Note: the PDK is modified. The flow below ran on IHP SG13G2 with a modified .lib file, in which the cells' delays, pin capacitances and power were randomly rescaled. The results are therefore not those of the original IHP SG13G2. The other PDK files (.lef, .gds, wire RC) are unchanged.

===== config.mk =====
export PLATFORM = ihp-sg13g2
export DESIGN_NAME = mips_bus_arbiter
export DESIGN_NICKNAME = d
export VERILOG_FILES = /design/src/rtl/mips_bus_pkg.sv /design/src/rtl/mips_bus_watchdog.sv /design/src/rtl/mips_bus_arbiter.sv
export SDC_FILE = /design/constraint.sdc
export NUM_CORES = 1
export LEC_CHECK = 0
export ABC_AREA = 1
export BUFFER_PORTS_ARGS = -buffer_cell sg13g2_buf_2
export CAP_MARGIN = 10
export CORE_MARGIN = 22
export CORE_UTILIZATION = 35
export CTS_CLUSTER_SIZE = 4
export DETAILED_ROUTE_END_ITERATION = 6
export GPL_ROUTABILITY_DRIVEN = 0
export LIB_FILES = /design/modified/sg13g2_stdcell_typ_1p20V_25C.lib
export PLACE_DENSITY = 0.61
export REMOVE_ABC_BUFFERS = 1
export SYNTH_ARGS = -nofsm -noshare
export SYNTH_HDL_FRONTEND = slang
export SYNTH_SLANG_ARGS = --single-unit

===== constraint.sdc =====
create_clock -name clk -period 4.36 [get_ports clk]
set_input_delay 0.654 -clock clk [delete_from_list [all_inputs] [get_ports clk]]
set_output_delay 0.654 -clock clk [all_outputs]
set_load 0.02 [all_outputs]

===== src/rtl/mips_bus_pkg.sv =====
// Shared types and constants for the MIPS Avalon-MM bus arbiter.
// The bus watchdog is built in when MIPS_BUS_WATCHDOG_EN is defined.
package mips_bus_pkg;

   typedef enum logic [1:0] {
      IDLE = 2'd0,
      BUS  = 2'd1,
      RESP = 2'd2
   } arb_state_t;

   typedef enum logic [1:0] {
      GNT_NONE  = 2'd0,
      GNT_INSTR = 2'd1,
      GNT_DATA  = 2'd2
   } grant_t;

   // Read data returned to the requester when an access is aborted
   localparam logic [31:0] BUS_ERR_DATA = 32'hDEADBEEF;

   // Avalon addresses are word aligned: the byte offset is carried by byteenable
   function automatic logic [31:0] word_align(input logic [31:0] byte_addr);
      return {byte_addr[31:2], 2'b00};
   endfunction

endpackage


===== src/rtl/mips_bus_watchdog.sv =====
// Waitrequest watchdog for the bus arbiter. It counts stalled cycles of the
// current access and flags expiry once TIMEOUT_CYCLES cycles have been spent
// in BUS with waitrequest still high. It is only instantiated when
// MIPS_BUS_WATCHDOG_EN is defined.
module mips_bus_watchdog #(
   parameter int TIMEOUT_CYCLES = 256
) (
   input  logic clk,
   input  logic rst,
   input  logic clear,
   input  logic waitrequest,
   output logic expired
);

   localparam int CW = (TIMEOUT_CYCLES > 1) ? $clog2(TIMEOUT_CYCLES) : 1;
   localparam logic [CW-1:0] LAST_COUNT = CW'(TIMEOUT_CYCLES - 1);

   logic [CW-1:0] count_r;

   // Stall counter: held at zero outside BUS, advances on every stalled cycle
   always_ff @(posedge clk) begin
      if (rst) begin
         count_r <= {CW{1'b0}};
      end else if (clear) begin
         count_r <= {CW{1'b0}};
      end else if (waitrequest && (count_r != LAST_COUNT)) begin
         count_r <= count_r + {{(CW-1){1'b0}}, 1'b1};
      end else begin
         count_r <= count_r;
      end
   end

   assign expired = !clear && waitrequest && (count_r == LAST_COUNT);

endmodule


===== src/rtl/mips_bus_arbiter.sv =====
// Arbiter sharing the CPU's single Avalon-MM master between the fetch and
// load/store requesters. Data has fixed priority over fetch; each access goes
// IDLE -> BUS -> RESP with a one-cycle done pulse in RESP.
// Define MIPS_BUS_WATCHDOG_EN to abort accesses stalled for TIMEOUT_CYCLES.
module mips_bus_arbiter
   import mips_bus_pkg::*;
#(
   parameter int TIMEOUT_CYCLES = 256
) (
   input  logic        clk,
   input  logic        rst,
   input  logic        i_req,
   input  logic [31:0] i_addr,
   output logic [31:0] i_rdata,
   output logic        i_done,
   input  logic        d_req,
   input  logic        d_we,
   input  logic [31:0] d_addr,
   input  logic [31:0] d_wdata,
   input  logic [3:0]  d_be,
   output logic [31:0] d_rdata,
   output logic        d_done,
   output logic        bus_err,
   output logic [31:0] address,
   output logic        read,
   output logic        write,
   input  logic        waitrequest,
   output logic [31:0] writedata,
   output logic [3:0]  byteenable,
   input  logic [31:0] readdata
);

   arb_state_t  state_r;
   arb_state_t  state_nxt_s;
   grant_t      grant_r;
   logic [31:0] addr_r;
   logic        we_r;
   logic [31:0] wdata_r;
   logic [3:0]  be_r;
   logic        err_r;
   logic [31:0] i_rdata_r;
   logic [31:0] d_rdata_r;
   logic        expired_s;

`ifdef MIPS_BUS_WATCHDOG_EN
   mips_bus_watchdog #(
      .TIMEOUT_CYCLES(TIMEOUT_CYCLES)
   ) u_watchdog (
      .clk        (clk),
      .rst        (rst),
      .clear      (state_r != BUS),
      .waitrequest(waitrequest),
      .expired    (expired_s)
   );
`else
   logic unused_timeout_s;
   assign unused_timeout_s = (TIMEOUT_CYCLES == 0);
   assign expired_s = 1'b0;
`endif

   // State register
   always_ff @(posedge clk) begin
      if (rst) begin
         state_r <= IDLE;
      end else begin
         state_r <= state_nxt_s;
      end
   end

   // Next-state logic: one access per IDLE visit, so back-to-back requests get an IDLE gap
   always_comb begin
      state_nxt_s = state_r;
      case (state_r)
         IDLE: begin
            if (d_req || i_req) begin
               state_nxt_s = BUS;
            end else begin
               state_nxt_s = IDLE;
            end
         end
         BUS: begin
            if (!waitrequest || expired_s) begin
               state_nxt_s = RESP;
            end else begin
               state_nxt_s = BUS;
            end
         end
         RESP:    state_nxt_s = IDLE;
         default: state_nxt_s = IDLE;
      endcase
   end

   // Strobes and done pulses decoded from the state and the latched request
   always_comb begin
      read    = 1'b0;
      write   = 1'b0;
      i_done  = 1'b0;
      d_done  = 1'b0;
      bus_err = 1'b0;
      case (state_r)
         BUS: begin
            read  = !we_r;
            write = we_r;
         end
         RESP: begin
            i_done  = (grant_r == GNT_INSTR);
            d_done  = (grant_r == GNT_DATA);
            bus_err = err_r;
         end
         default: begin
            read  = 1'b0;
            write = 1'b0;
         end
      endcase
   end

   // Request latch and read-data capture; requesters may change inputs mid-access
   always_ff @(posedge clk) begin
      if (rst) begin
         grant_r   <= GNT_NONE;
         addr_r    <= 32'h0000_0000;
         we_r      <= 1'b0;
         wdata_r   <= 32'h0000_0000;
         be_r      <= 4'h0;
         err_r     <= 1'b0;
         i_rdata_r <= 32'h0000_0000;
         d_rdata_r <= 32'h0000_0000;
      end else begin
         case (state_r)
            IDLE: begin
               err_r <= 1'b0;
               if (d_req) begin
                  grant_r <= GNT_DATA;
                  addr_r  <= word_align(d_addr);
                  we_r    <= d_we;
                  wdata_r <= d_wdata;
                  be_r    <= d_be;
               end else if (i_req) begin
                  grant_r <= GNT_INSTR;
                  addr_r  <= word_align(i_addr);
                  we_r    <= 1'b0;
                  wdata_r <= 32'h0000_0000;
                  be_r    <= 4'hF;
               end else begin
                  grant_r <= grant_r;
               end
            end
            BUS: begin
               if (expired_s) begin
                  err_r <= 1'b1;
                  if (!we_r && (grant_r == GNT_INSTR)) begin
                     i_rdata_r <= BUS_ERR_DATA;
                  end else if (!we_r && (grant_r == GNT_DATA)) begin
                     d_rdata_r <= BUS_ERR_DATA;
                  end else begin
                     d_rdata_r <= d_rdata_r;
                  end
               end else if (!waitrequest && !we_r) begin
                  if (grant_r == GNT_INSTR) begin
                     i_rdata_r <= readdata;
                  end else if (grant_r == GNT_DATA) begin
                     d_rdata_r <= readdata;
                  end else begin
                     d_rdata_r <= d_rdata_r;
                  end
               end else begin
                  err_r <= err_r;
               end
            end
            default: begin
               err_r <= err_r;
            end
         endcase
      end
   end

   assign address    = addr_r;
   assign writedata  = wdata_r;
   assign byteenable = be_r;
   assign i_rdata    = i_rdata_r;
   assign d_rdata    = d_rdata_r;

endmodule


===== ihp-sg13g2_excerpts/config.mk =====
# Some lines of ihp-sg13g2/config.mk
# A value set with ?= is a default, which the design's own settings replace.
export DONT_USE_CELLS += \
sg13g2_lgcp_1 \
sg13g2_sighold \
sg13g2_slgcp_1 \
sg13g2_dfrbp_2
export MIN_ROUTING_LAYER    ?= Metal2
export MAX_ROUTING_LAYER    ?= Metal5

===== ihp-sg13g2_excerpts/tech.lef =====
# Some lines of ihp-sg13g2/lef/sg13g2_tech.lef
LAYER Metal1
  TYPE ROUTING ;
  DIRECTION HORIZONTAL ;
  PITCH 0.42 ;
  WIDTH 0.16 ;
END Metal1
LAYER Metal2
  TYPE ROUTING ;
  DIRECTION VERTICAL ;
  PITCH 0.48 ;
  WIDTH 0.20 ;
END Metal2
LAYER Metal3
  TYPE ROUTING ;
  DIRECTION HORIZONTAL ;
  PITCH 0.42 ;
  WIDTH 0.20 ;
END Metal3
LAYER Metal4
  TYPE ROUTING ;
  DIRECTION VERTICAL ;
  PITCH 0.48 ;
  WIDTH 0.20 ;
END Metal4
LAYER Metal5
  TYPE ROUTING ;
  DIRECTION HORIZONTAL ;
  PITCH 0.42 ;
  WIDTH 0.20 ;
END Metal5
# Some lines of ihp-sg13g2/lef/sg13g2_stdcell.lef
SITE CoreSite
  CLASS CORE ;
  SIZE 0.48 BY 3.78 ;
END CoreSite

===== ihp-sg13g2_excerpts/setRC.tcl =====
# Some lines of ihp-sg13g2/setRC.tcl
# Resistance in kohm and capacitance in pF, per um of wire. Final timing uses extracted values instead.
set_layer_rc -layer Metal2 -resistance 2.53519E-03 -capacitance 1.69121E-04
set_layer_rc -layer Metal3 -resistance 1.54329E-03 -capacitance 1.82832E-04
set_layer_rc -layer Metal4 -resistance 6.31424E-04 -capacitance 1.66454E-04
set_layer_rc -layer Metal5 -resistance 6.84051E-04 -capacitance 8.57431E-05
set_wire_rc -signal -resistance 2.07259E-03 -capacitance 1.73072E-04
set_wire_rc -clock -resistance 2.48603E-03 -capacitance 1.44812E-04

===== ihp-sg13g2_excerpts/modified/cells.lib =====
/* modified .lib: these are not the original PDK's values */
/* An excerpt, not the whole library; the values are the modified ones that the flow read. Cells:
   for some kinds of gate, the type with the most instances after synthesis of run 1. Some cells of
   the worst setup path after synthesis of run 1 are included. Some of that path's arcs have their
   delay table, with only the index points near the path's slews and loads. Where several tables fit
   an arc's edges, the slowest sets its delay; tables that set no delay on this path are left out.
   The other tables are samples, cut to their first index points. Everything else is left out. */
/* /design/modified/sg13g2_stdcell_typ_1p20V_25C.lib (modified) */
library (sg13g2_stdcell_typ_1p20V_25C) {
  delay_model : table_lookup;
  capacitive_load_unit (1,pf);
  leakage_power_unit : "1pW";
  time_unit : "1ns";
  voltage_unit : "1V";
  nom_voltage : 1.2;
  power_lut_template (POWER_7x7ds1) {
    variable_1 : input_transition_time;
    variable_2 : total_output_net_capacitance;
  }
  lu_table_template (TIMING_DELAY_7x7ds1) {
    variable_1 : input_net_transition;
    variable_2 : total_output_net_capacitance;
  }
  power_lut_template (passive_POWER_7x1ds1) {
    variable_1 : input_transition_time;
  }
  cell (sg13g2_a21oi_1) {
    area : 9.072;
    cell_leakage_power : 66.3967;
    pin (Y) {
      direction : "output";
      function : "!((A1*A2)+B1)";
      timing () {
        related_pin : "A1";
        timing_sense : negative_unate;
        timing_type : combinational;
        cell_fall (TIMING_DELAY_7x7ds1) {
          index_1 ("0.0186, 0.0966");
          index_2 ("0.001, 0.0234, 0.039");
          values ( \
            "0.0469898, 0.15979, 0.235981", \
            "0.0816728, 0.209782, 0.28666" \
          );
        }
      }
      internal_power () {
        related_pin : "B1";
        rise_power (POWER_7x7ds1) {
          index_1 ("0.0186, 0.0966");
          index_2 ("0.001, 0.0234");
          values ( \
            "0.00410089, 0.0049191", \
            "0.00399219, 0.00446402" \
          );
        }
      }
    }
    pin (A1) {
      direction : "input";
      capacitance : 0.00301392;
    }
    pin (A2) {
      direction : "input";
      capacitance : 0.00304949;
    }
    pin (B1) {
      direction : "input";
      capacitance : 0.00287829;
    }
  }
  cell (sg13g2_buf_1) {
    area : 7.2576;
    cell_leakage_power : 71.7061;
    pin (X) {
      direction : "output";
      function : "A";
      timing () {
        related_pin : "A";
        timing_sense : positive_unate;
        timing_type : combinational;
        cell_rise (TIMING_DELAY_7x7ds1) {
          index_1 ("0.0186, 0.0966");
          index_2 ("0.039, 0.0648, 0.108");
          values ( \
            "0.27647, 0.401625, 0.610686", \
            "0.335602, 0.460561, 0.669942" \
          );
        }
      }
    }
    pin (A) {
      direction : "input";
      capacitance : 0.0026708;
    }
  }
  cell (sg13g2_dfrbpq_1) {
    area : 48.9888;
    cell_leakage_power : 403.308;
    pin (Q) {
      direction : "output";
      function : "IQ";
      timing () {
        related_pin : "CLK";
        timing_sense : non_unate;
        timing_type : rising_edge;
        cell_rise (TIMING_DELAY_7x7ds1) {
          index_1 ("0.0186, 0.0966, 0.174");
          index_2 ("0.001, 0.0234");
          values ( \
            "0.178196, 0.252574", \
            "0.221027, 0.29606", \
            "0.250289, 0.325185" \
          );
        }
      }
    }
    pin (CLK) {
      direction : "input";
      capacitance : 0.00332362;
      internal_power () {
        rise_power (passive_POWER_7x1ds1) {
          index_1 ("0.0186, 0.0966");
          values ( \
            "0.0124829, 0.0120464" \
          );
        }
      }
    }
    pin (D) {
      direction : "input";
      capacitance : 0.00170354;
    }
    pin (RESET_B) {
      direction : "input";
      capacitance : 0.00610399;
    }
    ff (IQ,IQN) {
      clear : "RESET_B'";
      clocked_on : "CLK";
      next_state : "D";
    }
  }
  cell (sg13g2_inv_1) {
    area : 5.4432;
    cell_leakage_power : 63.6332;
    pin (Y) {
      direction : "output";
      function : "!(A)";
      timing () {
        related_pin : "A";
        timing_sense : negative_unate;
        timing_type : combinational;
        cell_rise (TIMING_DELAY_7x7ds1) {
          index_1 ("0.0186, 0.0966");
          index_2 ("0.001, 0.0234");
          values ( \
            "0.0376334, 0.155361", \
            "0.0728951, 0.233104" \
          );
        }
      }
    }
    pin (A) {
      direction : "input";
      capacitance : 0.0031542;
    }
  }
  cell (sg13g2_mux2_1) {
    area : 18.144;
    cell_leakage_power : 160.12;
    pin (X) {
      direction : "output";
      function : "(!S*A0)+(S*A1)";
      timing () {
        related_pin : "S";
        timing_sense : negative_unate;
        timing_type : combinational;
        when : "(A0 * !A1)";
        cell_fall (TIMING_DELAY_7x7ds1) {
          index_1 ("0.3294, 0.6408, 1.263");
          index_2 ("0.001, 0.0234, 0.039");
          values ( \
            "0.248398, 0.321637, 0.361928", \
            "0.297943, 0.371208, 0.411605", \
            "0.366564, 0.440627, 0.48098" \
          );
        }
      }
    }
    pin (A0) {
      direction : "input";
      capacitance : 0.00336447;
    }
    pin (A1) {
      direction : "input";
      capacitance : 0.00349038;
    }
    pin (S) {
      direction : "input";
      capacitance : 0.00611088;
    }
  }
  cell (sg13g2_nand2_1) {
    area : 7.2576;
    cell_leakage_power : 44.6851;
    pin (Y) {
      direction : "output";
      function : "!(A*B)";
      internal_power () {
        related_pin : "B";
        rise_power (POWER_7x7ds1) {
          index_1 ("0.0186, 0.0966");
          index_2 ("0.001, 0.0234, 0.039");
          values ( \
            "0.00283886, 0.00305358, 0.00301766", \
            "0.00261685, 0.00285547, 0.00286303" \
          );
        }
      }
    }
    pin (A) {
      direction : "input";
      capacitance : 0.00297251;
    }
    pin (B) {
      direction : "input";
      capacitance : 0.00306746;
    }
  }
  cell (sg13g2_nand2b_1) {
    area : 9.072;
    pin (Y) {
      direction : "output";
      function : "!(!A_N*B)";
      timing () {
        related_pin : "B";
        timing_sense : negative_unate;
        timing_type : combinational;
        cell_rise (TIMING_DELAY_7x7ds1) {
          index_1 ("0.0186, 0.0966");
          index_2 ("0.001, 0.0234");
          values ( \
            "0.0292955, 0.101346", \
            "0.0586199, 0.149887" \
          );
        }
      }
    }
    pin (A_N) {
      direction : "input";
      capacitance : 0.00230945;
    }
    pin (B) {
      direction : "input";
      capacitance : 0.00311613;
    }
  }
  cell (sg13g2_nor2_2) {
    area : 10.8864;
    cell_leakage_power : 155.909;
    pin (Y) {
      direction : "output";
      function : "!(A+B)";
      timing () {
        related_pin : "A";
        timing_sense : negative_unate;
        timing_type : combinational;
        cell_rise (TIMING_DELAY_7x7ds1) {
          index_1 ("0.0186, 0.0966");
          index_2 ("0.001, 0.0234");
          values ( \
            "0.0673648, 0.181607", \
            "0.107265, 0.234096" \
          );
        }
      }
    }
    pin (A) {
      direction : "input";
      capacitance : 0.00574529;
    }
    pin (B) {
      direction : "input";
      capacitance : 0.00554828;
    }
  }
  cell (sg13g2_o21ai_1) {
    area : 9.072;
    cell_leakage_power : 113.976;
    pin (Y) {
      direction : "output";
      function : "!((A1+A2)*B1)";
      timing () {
        related_pin : "A1";
        timing_sense : negative_unate;
        timing_type : combinational;
        cell_rise (TIMING_DELAY_7x7ds1) {
          index_1 ("0.0186, 0.0966, 0.174");
          index_2 ("0.001, 0.0234, 0.039");
          values ( \
            "0.0875624, 0.292951, 0.433589", \
            "0.124906, 0.335402, 0.47641", \
            "0.149188, 0.371732, 0.513257" \
          );
        }
      }
    }
    pin (A1) {
      direction : "input";
      capacitance : 0.00421444;
    }
    pin (A2) {
      direction : "input";
      capacitance : 0.00417575;
    }
    pin (B1) {
      direction : "input";
      capacitance : 0.00401204;
    }
  }
  cell (sg13g2_tiehi) {
    area : 7.2576;
    cell_leakage_power : 51.6788;
    pin (L_HI) {
      direction : "output";
      function : "1";
    }
  }
}

# results with the modified .lib
# == After elaboration in Yosys (flattened, before gate mapping) ==
# Index checks and enable logic that the tools add are counted.
# word_totals
wordCells,39
ff_bits,137
# op_classes
n_reduce_logical,9
bitwise,1
eq_ne,4
muxes,17
# ops
cell,n
two-way mux 32 bit,4
two-way mux 4 bit,2
two-way mux 1 bit,7
two-way mux 2 bit,3
"== test 2 x 1 -> 1 bit, second input constant",2
"== test 2 bit, second input constant",2
one-hot mux 2 bit (2 select lines),1
AND reduction 4 bit,1
AND reduction 3 bit,1
zero test 1 bit,2
zero test 2 bit,1
AND reduction 2 bit,1
nonzero test 2 bit,1
logical AND 1 bit,1
logical OR 1 bit,1
NOT 1 bit,1

# == Depth between registers and ports, before layout ==
# Gate-level depths: netlist of run 1.
# logic_depth
ltp_word,3
depth_mapped,8
mapped_depth_nobuf,6

# == Least setup slack after synthesis of run 1 ==
# OpenSTA, ideal clock, no wires.
# synth_path
path_type,input port to flip-flop
start,input d_req
end,register addr_r[10] (netlist: address[10])
setup_slack_ns,2.648
arrival_time_ns,1.556
required_time_ns,4.204
path_stages,5
path_buffers,2
cell_sequence,buf_8 -> buf_1 -> mux2_1 -> nand2b_1 -> a21oi_1
# synth_via
elab_chain_cells,2
# synth_rtl
element,line,text
"start, declared",mips_bus_arbiter.sv:16,"input logic d_req,"
nonzero test 2 bit (no source line),n/a,
AND reduction 2 bit (no source line),n/a,
"end signal, assigned",mips_bus_arbiter.sv:134,addr_r <= word_align(d_addr);
"end signal, assigned",mips_bus_arbiter.sv:140,addr_r <= word_align(i_addr);
"end, declared",mips_bus_arbiter.sv:36,logic [31:0] addr_r;
# Several ways; a longest one is shown, not always the timed one.
# A chain may end at the register's enable or synchronous reset.

# == Final worst setup path of run 1 ==
# layout_path
start,register state_r[1]
end,register i_rdata_r[22] (netlist: i_rdata[22])
# layout_via
elab_chain_cells,2
# layout_rtl
element,line,text
"start, declared",mips_bus_arbiter.sv:33,arb_state_t state_r;
"start signal, assigned",mips_bus_arbiter.sv:66,state_r <= state_nxt_s;
== test 2 x 1 -> 1 bit,mips_bus_arbiter.sv:129,case (state_r)
AND reduction 3 bit (no source line),n/a,
"end signal, assigned",mips_bus_arbiter.sv:160,i_rdata_r <= readdata;
"end, declared",mips_bus_arbiter.sv:41,logic [31:0] i_rdata_r;
# No other way between the ends.

# == The excerpt's cells in the synthesized netlist of run 1 ==
# synth_cell_usage
cell_type,n,area_um2
dfrbpq_1,135,6613.5
a21oi_1,134,1215.6
nand2_1,131,950.7
mux2_1,30,544.3
nand2b_1,30,272.2
buf_1,24,174.2
inv_1,6,32.7
o21ai_1,5,45.4
nor2_2,4,43.5
tiehi,1,7.3
other types (12),157,1872.5
total,657,11771.8

# == Cell delays on the worst setup path before layout of run 1 ==
# OpenSTA, ideal clock, no wires.
# synth_path_start
path_type,input port to flip-flop
port_arrival_ns,0.6540
# synth_arcs
cell_type,pins,edge_in_out,input_transition_ns,load_pF,arc_delay_ns
buf_8,A to X,rise to rise,0.0000,0.0413,0.1089
buf_1,A to X,rise to rise,0.0576,0.0617,0.4159
mux2_1,S to X,rise to fall,0.4492,0.0030,0.2740
nand2b_1,B to Y,fall to rise,0.0418,0.0030,0.0449
a21oi_1,A1 to Y,rise to fall,0.0351,0.0017,0.0580
# synth_capture
arrival_time_ns,1.5557
required_time_ns,4.2041
setup_slack_ns,2.6484

# results with the modified .lib
==> impl_results.md, run 1 <==
* Post-synth top area cell: dfrbpq_1
* # setup viols final at 0
* Pre-Repair DR Iteration Count at 5
* IO Port Bufs at 267
* DRC at 0
* Finished Core Util at 49.57%
* DR vias at 5883
* Setup TNS at 0 ps
* CP Class: register to register
* Final min period at 2536 ps
* Area used by multi-input combinational logic at 4153 sq um
* CTS Buffer Depth at 3
* First-pass GRT wire length at 45300 um
* # resized after CTS at 0
* Area growth syn-to-layout at 39.72%
* Tot GR Track Use at 7.823%
* Critical-path top delay cell: buf_1
* Max cap viols at 0
* Delay of the slowest cell on the worst path at 370 ps
* Vias in the first global route at 6468
* Clock Pin Slew Worst Setup and Hold Paths at 50 ps
* CP Cell Sequence: inv_4 -> nand2_2 -> nor2_2 -> buf_1 -> buf_1 -> buf_1 -> buf_1 -> nand4_1 -> a21oi_1
* Ys Warns at 1
* Max FO, Critical Path at 8
* Vias per Instance at 5.183
* Diode count at 0
* Slew HR at 76.71%
* Mapped Cells at 657
* CP Data Arrival Time at 3140 ps
* Area taken by flip-flops and latches at 6613 sq um
* Critical Path Source Type: register
* DP Cell Count at 1079
* Sequential area share after synthesis at 56.18%
* Critical Path RT at 4970 ps
* Die Width at 227.4 um
* Total CTS buffers at 49
* Hpwl dp at 25240 um
* H-tree Lvls at 5
* Largest family of logic cells by synthesized area: simple AND/OR/NAND/NOR gates
* PD cells at 242.0 nW/um^2
* Crit. End Element: register
* Max-fanout violation count at 1
* Top cell type's share of synthesized area at 56.18%
* Synth unique cells at 22
* Fin nets at 1268
* Std cell rows at 48
* Max-slew violations at 0
* GR Overflow Total at 0
* ANT nets after route at 0
* XOR/XNOR Fraction of Synth Area at 0%
* Wirelength per Cell at 26.87 um
* Leakage at 0.9606 uW
* Hold Buf Count CTS at 0
* Setup Skew at 6.614 ps
* VDD IR-drop max at 0.003500 V
* Root Driver: buf_8
* Post-CTS Setup Bufs at 0
* #FFs+latches synth at 135
* Post-Layout Cell Count at 1135
* Post-synthesis simple-gate area fraction at 19.94%
* FMAX at 394.4 MHz
* Clock Sinks at 135
* Failing checks: fanout limit
* Worst-Skew Late Latency at 760 ps
* Status: finished with violations
* Area contributors post-synth: dfrbpq_1 (56%), a21oi_1 (10%), nand2_1 (8.1%), nand4_1 (5.9%), mux2_1 (4.6%)
* Die height at 227.4 um
* Synthesized area per cell at 17.92 sq um
* Die area at 51710 sq um
* Share of cells above drive strength 1 at 28.81%
* Tap Cells at 0
* Post-synthesis mux area share at 4.624%
* Layout fillers at 1997
* Hold WC Path Type: primary input to register
* Core area at 33180 sq um
* Reg-to-reg setup timing slack at 1820 ps
* Ports at 275
* Initial antenna violation count at 0
* Cell area after synthesis at 11770 sq um
* Slew of the pin with the lowest slew margin at 583.9 ps
* Compound-Gate Fraction of Synth Area at 10.71%
* Most frequent CP cell: buf_1
* Starting Density at 35.48%
* DR iter-0 viols at 183
* Largest net degree at the start of global routing at 17
* RSZ-0062 raised after global routing: false
* Period utilization at 58.16%
* Final hold viol count at 0
* CTS tree: done
* Drt total wl at 30500 um
[per-layer routing]
metal / track usage (%) / vias to the layer above / wire length [um]
Metal2: 17.00 / 2628 / 14220
Metal4: 0 / 0 / 290
Metal5: 0 / - / 0
Metal3: 14.49 / 47 / 15990
Metal1: - / 3208 / -
[Yosys cell counts (all sizes together)]
library cell  instances
dfrbpq              135
a21oi               134
nand2               132
buf                  70
nand4                64
nand3                37
mux2                 30
nand2b               30
inv                  10
nor2                  5
o21ai                 5
nor4                  2
nor3                  1
tiehi                 1
tielo                 1
[power breakdown]
part / switching [uW] / total, uW / internal, uW
clock: 508 / 1640 / 1140
combinational: 192 / 349 / 157
sequential: 21.5 / 1990 / 1970
total: 721 / 3980 / 3260
[cell families (layout without fill, tap and decap cells)]
kind of cell | after synthesis | in the layout
DFF | 135 | 135
and+or+nand+nor | 271 | 271
other | 2 | 138
muxes | 30 | 30
buffers and inverters | 80 | 422
AOI/OAI and AO/OA | 139 | 139
[registers in the layout (all words and copies together), names as in the netlist]
name / cells
address: 30
byteenable: 4
writedata: 32
we_r: 1
d_rdata: 32
state_r: 2
i_rdata: 32
grant_r: 2
[critical path, delay by kind of cell (launching register included)]
| kind | cells | cell delay, ps |
|---|---|---|
| AOI/OAI and AO/OA | 1 | 130 |
| buffers and inverters | 5 | 1560 |
| DFF | 1 | 240 |
| and+or+nand+nor | 3 | 460 |
[worst paths after layout]
kind                    to  depth (start not counted)         from
max            i_rdata[22]                          9   state_r[1]
min          writedata[11]                          3  d_wdata[11]
max reg2reg    i_rdata[22]                          9   state_r[1]
min reg2reg    i_rdata[21]                          2  i_rdata[21]
[stage by stage]
step	hold slack, ps	power, uW	area, sq um	worst slack [ps]
global route	101.8	4103	16450	1574
detailed placement	345.6	2364	14910	1426
CTS	124.7	4004	16450	1777
global placement	340.6	2361	14910	1453
finish	158.5	3980	16450	1824
floorplan	358.9	2226	11830	426.5
[cells in the final DEF, fill, tap and decap left out, types with 13 or more instances in the layout]
master / Yosys / routed
buf_2: 18 / 269
dfrbpq_1: 135 / 135
tiehi: 1 / 135
a21oi_1: 134 / 134
nand2_1: 131 / 131
buf_1: 24 / 87
nand4_1: 64 / 64
nand3_1: 37 / 37
buf_8: 20 / 33
mux2_1: 30 / 30
nand2b_1: 30 / 30
buf_16: 0 / 16
inv_1: 6 / 13
[cell type report]
type | instances | share of cell area, %
clock inverter | 7 | 0.2317
clock buffer | 49 | 9.145
inverter | 10 | 0.3971
timing repair buffer | 356 | 18.68
sequential | 135 | 40.21
multi-input combinational | 440 | 25.25
tie | 138 | 6.089
No activity file was read; power rests on OpenSTA's default activity.
==> run 2: changes to the inputs <==
==> constraint.sdc (replaced) <==
create_clock -name clk -period 2.6 [get_ports clk]
set_input_delay 0.39 -clock clk [delete_from_list [all_inputs] [get_ports clk]]
set_output_delay 0.39 -clock clk [all_outputs]
set_load 0.02 [all_outputs]
# results with the modified .lib
==> run 2 against run 1 <==
The run still ends with fanout limit unresolved. Die area stayed put. Sequential share of layout area is 4.7 points lower. Global-route usage is 0.68 points higher. Sequential cell count stayed put. Setup slack worse by 1400 ps. Final area is 13% higher. Total power is 72% higher. Register-to-register slack worse by 1300 ps. Non-clock buffer count is 141 higher. Critical path depth is 2 lower. Clock skew is 7.3 ps higher. Wire length is 9.2% higher. Largest power group unchanged.
==> impl_results.md, run 2 (same netlist as run 1, synthesis figures left out) <==
* Status: finished with violations
* Failing checks: fanout limit
* Max FO, Critical Path at 8 (unchanged)
* Hold Buf Count CTS at 125 (+125)
* Slew of the pin with the lowest slew margin at 606.0 ps (+22.06 ps)
* Metal4 WL post-DR at 478 um (+65%)
* DR vias at 6543 (+11%)
* Crit. End Element: register
* Wirelength per Cell at 26.11 um (-2.8%)
* Die height at 227.4 um (unchanged)
* Fin nets at 1409 (+11%)
* Max cap viols at 0 (unchanged)
* Vias per Instance at 5.128 (-1.1%)
* Starting Density at 35.48% (unchanged)
* Initial antenna violation count at 0 (unchanged)
* CP Buf/Inv Count at 3 (-2)
* WL Metal2 at 16150 um (+14%)
* CP top delay family: buffers and inverters
* CP Data Arrival Time at 2770 ps (-370 ps)
* Hold WC Path Type: primary input to register
* H-tree Lvls at 5 (unchanged)
* FMAX at 464.6 MHz
* Root Driver: buf_8
* Core area at 33180 sq um (unchanged)
* Max-fanout violation count at 1 (unchanged)
* First-pass GRT wire length at 49690 um (+9.7%)
* Critical Path Source Type: primary input
* Clock Pin Slew Worst Setup and Hold Paths at 40 ps (about the same)
* DRC at 0 (unchanged)
* Die area at 51710 sq um (unchanged)
* Total CTS buffers at 49 (unchanged)
* CP Cell Sequence: dlygate4sd3_1 -> buf_2 -> nor2_2 -> nand3_1 -> buf_1 -> nand2_1 -> a21oi_1
* Commonest non-fill, non-tap cell in the layout: buf_2
* Period utilization at 82.79%
* IO Port Bufs at 267 (unchanged)
* Power Total at 6836 uW (+72%)
* # resized after CTS at 0 (unchanged)
* Drt total wl at 33320 um (+9.2%)
* Delay of the slowest cell on the worst path at 660 ps (+290 ps)
* Final min period at 2153 ps
* CP Class: primary input to register
* Die Width at 227.4 um (unchanged)
* Share of cells above drive strength 1 at 25.86% (-2.9 points)
* WL Metal3 at 16700 um (+4.4%)
* Largest net degree at the start of global routing at 17 (unchanged)
* Worst-Skew Late Latency at 770 ps (about the same)
* GR Overflow Total at 0 (unchanged)
* Most frequent cells in the layout: buf_2 (272), dfrbpq_1 (135), tiehi (135), a21oi_1 (134), nand2_1 (131)
* Critical Path RT at 3220 ps (-1750 ps)
* Dpl ws at 280.3 ps (-1146 ps)
* Slew HR at 75.83% (-0.88 points)
* VDD IR-drop max at 0.006009 V (+72%)
* Tap Cells at 0 (unchanged)
* Leakage at 0.8824 uW (-8.1%)
* DR iter-0 viols at 251 (+37%)
* Min setup slack post-route at 447.5 ps (-1377 ps)
* Tot GR Track Use at 8.500% (+0.68 points)
* CTS Buffer Depth at 3 (unchanged)
* PD cells at 367.3 nW/um^2 (+52%)
* Setup Skew at 13.88 ps (+7.264 ps)
* ANT nets after route at 0 (unchanged)
* Diode count at 0 (unchanged)
* Critical-path top delay cell: dlygate4sd3_1
* Max-slew violations at 0 (unchanged)
* CTS tree: done
* Pre-Repair DR Iteration Count at 4 (-1)
* Final hold viol count at 0 (unchanged)
* Post-CTS Setup Bufs at 0 (unchanged)
* Std cell rows at 48 (unchanged)
* Clock Sinks at 135 (unchanged)
* Hpwl dp at 25100 um (-0.56%)
* # setup viols final at 0 (unchanged)
* Area growth syn-to-layout at 58.09%
* Vias in the first global route at 6882 (+6.4%)
* RSZ-0062 raised after global routing: false
* Ports at 275 (unchanged)
run 2: changes by cell type in the layout (fill, tap and decap cells not counted), sizes merged:
cell         previous run  this run
buf                   405       421
dlygate4sd3             0       125
run 2: per-stage QoR:
| step | setup TNS, ps | cell area [sq um] | cells | hold slack, ps | util (%) |
|---|---|---|---|---|---|
| after floorplan | -106000 | 11830 | 723 | 358.9 | - |
| after global placement | 0 | 15030 | 1095 | 341.7 | 45.29 |
| after CTS | 0 | 18610 | 1276 | 2.346 | 56.09 |
| after detailed placement | 0 | 15030 | 1095 | 345.0 | 45.29 |
| after global routing | 0 | 18610 | 1276 | 12.89 | 56.09 |
| final | 0 | 18610 | 1276 | 30.46 | 56.09 |
run 2: final timing paths:
check	slack (ps)	cells past startpoint	start	end
max	450	7	waitrequest	i_rdata[11]
min	30	4	d_addr[29]	address[29]
max reg2reg	510	7	state_r[1]	i_rdata[11]
min reg2reg	360	2	d_rdata[15]	d_rdata[15]
run 2: where the power goes:
part / internal (uW) / switching (uW)
Clock: 1910 / 867
Sequential: 3300 / 36.5
Combinational: 383 / 348
Total: 5580 / 1250
run 2: cell type report:
class                   instances  area (sq um)
repair buffers                497          5235
inverters                      10         65.32
flip-flops and latches        135          6613
clock inverters                 7         38.10
clock buffers                  49          1504
multi-input cells             440          4153
fillers                      1793         14570
tie cells                     138          1002
run 2: routing by layer:
layer   share of wire [%]  up-vias  global-route usage, %
Metal1                  -     3486                      -
Metal4                1.4        0                0.05992
Metal2                 48     2940                  19.44
Metal5                  0        -                      0
Metal3                 50      117                  14.95
run 2: worst min-delay path, delay by kind of cell:
family | cells | cell delay (ps)
AOI/OAI and AO/OA | 1 | 70
muxes | 1 | 140
and+or+nand+nor | 1 | 50
buffers and inverters | 1 | 100
==> run 3: changes to the inputs <==
--- a/config.mk
+++ b/config.mk
@@ -5,7 +5,7 @@
 export SDC_FILE = /design/constraint.sdc
 export NUM_CORES = 1
 export LEC_CHECK = 0
-export ABC_AREA = 1
+export ABC_AREA = 0
 export BUFFER_PORTS_ARGS = -buffer_cell sg13g2_buf_2
 export CAP_MARGIN = 10
 export CORE_MARGIN = 22
@@ -14,7 +14,7 @@
 export DETAILED_ROUTE_END_ITERATION = 6
 export GPL_ROUTABILITY_DRIVEN = 0
 export LIB_FILES = /design/modified/sg13g2_stdcell_typ_1p20V_25C.lib
-export PLACE_DENSITY = 0.61
+export PLACE_DENSITY = 0.63
 export REMOVE_ABC_BUFFERS = 1
 export SYNTH_ARGS = -nofsm -noshare
 export SYNTH_HDL_FRONTEND = slang
==> constraint.sdc (replaced) <==
create_clock -name clk -period 1.85 [get_ports clk]
set_input_delay 0.2775 -clock clk [delete_from_list [all_inputs] [get_ports clk]]
set_output_delay 0.2775 -clock clk [all_outputs]
set_load 0.02 [all_outputs]
# results with the modified .lib
==> run 3 against run 2 <==
The run still ends with fanout limit unresolved. Clock-buffer cell count stayed put. Register-to-register slack worse by 360 ps. Total power is 42% higher. Clock power is 40% higher. Via count is 7.0% lower. Synthesized cell count is 6.1% lower. Sequential cell count stayed put. Setup slack worse by 400 ps. Global-route usage is 0.42 points lower. Hold slack worse by 1.1 ps. Core utilization is 0.84 points lower. Critical endpoint is now read. Largest cell class unchanged.
==> impl_results.md, run 3 <==
* Die area at 53110 sq um (+2.7%)
* ANT nets after route at 0 (unchanged)
* Drt total wl at 32710 um (-1.8%)
* Delay of the slowest cell on the worst path at 230 ps (-430 ps)
* DR iter-0 viols at 153 (-39%)
* Wirelength per Cell at 27.06 um (+3.6%)
* DR vias at 6084 (-7.0%)
* WL Metal3 at 15690 um (-6.0%)
* First-pass GRT wire length at 48400 um (-2.6%)
* Post-synth top area cell: dfrbpq_1
* RSZ-0062 raised after global routing: true
* Ports at 275 (unchanged)
* PD cells at 510.3 nW/um^2 (+39%)
* Clock Sinks at 135 (unchanged)
* Fin nets at 1342 (-4.8%)
* Commonest non-fill, non-tap cell in the layout: buf_2
* Final min period at 1803 ps
* Worst-Skew Late Latency at 760 ps (about the same)
* Post-synth top flop: dfrbpq_1
* Die height at 230.5 um (+1.4%)
* Area taken by flip-flops and latches at 6621 sq um (+0.11%)
* Max-slew violations at 0 (unchanged)
* Starting Density at 35.28% (-0.20 points)
* Metal4 WL post-DR at 368 um (-23%)
* WL Metal2 at 16650 um (+3.1%)
* Die Width at 230.5 um (+1.4%)
* Largest net degree at the start of global routing at 17 (unchanged)
* Period utilization at 97.44%
* Failing checks: fanout limit
* Std cell rows at 49 (+2.1%)
* Top cell type's share of synthesized area at 54.35% (-1.8 points)
* Share of cells above drive strength 1 at 30.69% (+4.8 points)
* R2r worst-path depth at 4 (-3)
* Area growth syn-to-layout at 56.61%
* Area contributors post-synth: dfrbpq_1 (54%), mux2_1 (14%), nor2b_1 (7.2%), a21oi_1 (4.8%), nor3_1 (4.7%)
* DRC at 0 (unchanged)
* Crit. End Element: output pin
* CP Class: register to output pin
* Clock Pin Slew Worst Setup and Hold Paths at 50 ps (about the same)
* Total CTS buffers at 49 (unchanged)
* Diode count at 0 (unchanged)
* Max cap viols at 0 (unchanged)
* Tap Cells at 0 (unchanged)
* Status: finished with violations
* Critical-path top delay cell: dfrbpq_2
* FMAX at 554.7 MHz
* Initial antenna violation count at 0 (unchanged)
* Hold WC Path Type: primary input to register
* Top Layer Used: Metal4
* Ys Warns at 1 (unchanged)
* Tot GR Track Use at 8.078% (-0.42 points)
* Cell area after synthesis at 12170 sq um (+3.4%)
* DP Cell Count at 1048 (-4.3%)
* Reg-to-reg setup timing slack at 150 ps (-360 ps)
* Leakage at 0.9497 uW (+7.6%)
* Hpwl dp at 25030 um (-0.27%)
* Vias in the first global route at 6603 (-4.1%)
* CP top delay family: simple AND/OR/NAND/NOR gates
* CTS Buffer Depth at 3 (unchanged)
* Critical Path RT at 1570 ps (-1650 ps)
* Most frequent cells in the layout: buf_2 (281), tiehi (135), dfrbpq_1 (131), dlygate4sd3_1 (102), nor2b_1 (96)
* VDD IR-drop max at 0.005078 V (-15%)
* Critical Path Source Type: register
* Crit. Startpoint: state_r[1]
* Pre-Repair DR Iteration Count at 4 (unchanged)
* Synth unique cells at 25 (+14%)
* Post-Layout Cell Count at 1209 (-5.3%)
* CP Cell Sequence: nand2b_2 -> nor2_2 -> buf_8
* GR Overflow Total at 0 (unchanged)
* CTS tree: done
* Mapped Cells at 617 (-6.1%)
* Synth top cells by count: dfrbpq_1 (135), nor2b_1 (96), mux2_1 (94)
* Max-fanout violation count at 1 (unchanged)
* CP Buf/Inv Count at 1 (-2)
* Slew HR at 83.75% (+7.9 points)
* Cell with the most instances after synthesis: dfrbpq_1
* Setup Skew at 8.366 ps (-5.512 ps)
* # setup viols final at 0 (unchanged)
* IO Port Bufs at 267 (unchanged)
* Crit path to: read
* Synthesized area per cell at 19.72 sq um (+10%)
* Root Driver: buf_8
* Sequential area share after synthesis at 54.35% (-1.8 points)
* H-tree Lvls at 5 (unchanged)
* Crit Reg-Reg Startpoint: state_r[1]
* CP Depth at 3 (-4)
* #FFs+latches synth at 135 (unchanged)
* Reg2reg end: d_rdata[31]
* Layout fillers at 1862 (+3.8%)
* Slew of the pin with the lowest slew margin at 407.4 ps (-198.6 ps)
* WHS at 29.37 ps (-1.088 ps)
* Vias per Instance at 5.032 (-1.9%)
* Max FO, Critical Path at 5 (-3)
* CP Data Arrival Time at 1530 ps (-1240 ps)
* Area used by multi-input combinational logic at 4598 sq um (+11%)
* Core area at 34500 sq um (+4.0%)
* Final hold viol count at 0 (unchanged)
run 3: changes by cell type after synthesis, sizes merged, moves of 4 or more:
cell / previous run / this run
buf: 70 / 64
a21oi: 134 / 65
nor2b: 0 / 96
mux2: 30 / 94
nand3: 37 / 33
o21ai: 5 / 34
a221oi: 0 / 4
nand2: 132 / 2
nand2b: 30 / 4
nor3: 1 / 63
nand4: 64 / 0
run 3: through the flow:
step | utilization [%] | power (uW) | setup slack (ps) | TNS [ps] | cell area [sq um]
finish | 55.25 | 9725 | 47.38 | 0 | 19060
detailed placement | 45.72 | 5750 | -276.7 | -2134 | 15770
CTS | 55.13 | 9772 | -7.800 | -12.38 | 19020
global route | 55.25 | 10030 | -68.77 | -193.4 | 19060
global placement | 45.70 | 5742 | 59.02 | 0 | 15760
floorplan | - | 5308 | -1715 | -150490 | 12240
run 3: worst register-to-register path, delay by kind of cell (launching register included):
family	cells	stage delay [ps]
and+or+nand+nor	2	750
DFF	1	230
buffers and inverters	1	400
muxes	1	190
run 3: cell families (layout without fill, tap and decap cells):
logic type / after synthesis / count (layout) / synth area share [%]
simple gates: 209 / 209 / 15.66
flops: 135 / 135 / 54.35
compound gates: 104 / 104 / 7.947
mux: 94 / 94 / 14.02
buf+inv: 73 / 529 / 7.917
other cells: 2 / 138 / 0.1193
run 3: per-layer routing:
metal | track usage [%] | vias up
Metal5 | 0 | -
Metal1 | - | 3289
Metal2 | 18.66 | 2745
Metal3 | 14.01 | 50
Metal4 | 0.1147 | 0
run 3: what timing repair did:
| action | 4_1_cts | 5_1_grt |
|---|---|---|
| pin swaps | 3 | 3 |
| gates resized for setup | 7 | 5 |
| endpoints found under the hold margin | 120 | 0 |
| hold buffers | 102 | 0 |
| endpoints found under the setup margin | 4 | 8 |
| setup buffers | 1 | 2 |
run 3: final cells by class:
type	instances	area share (%)
inverters	9	0.2570
clock buffers	49	7.892
clock inverters	7	0.1999
flip-flops and latches	135	34.74
multi-input cells	407	24.12
repair buffers	464	27.53
tie cells	138	5.255
run 3: how the worst min path moves through the flow:
stage	start	slack, ps	cells past startpoint	to
after floorplan	rst	340	1	grant_r[1]
after global placement	address[7]	360	2	address[7]
after detailed placement	writedata[9]	370	2	writedata[9]
after CTS	d_addr[12]	3	4	address[12]
after global routing	d_addr[12]	10	4	address[12]
final	d_addr[26]	30	4	address[26]
run 3: where the power goes:
part,internal [uW],switching (uW)
registers,4660,57.1
logic,633,509
clock network,2680,1190
total,7970,1760
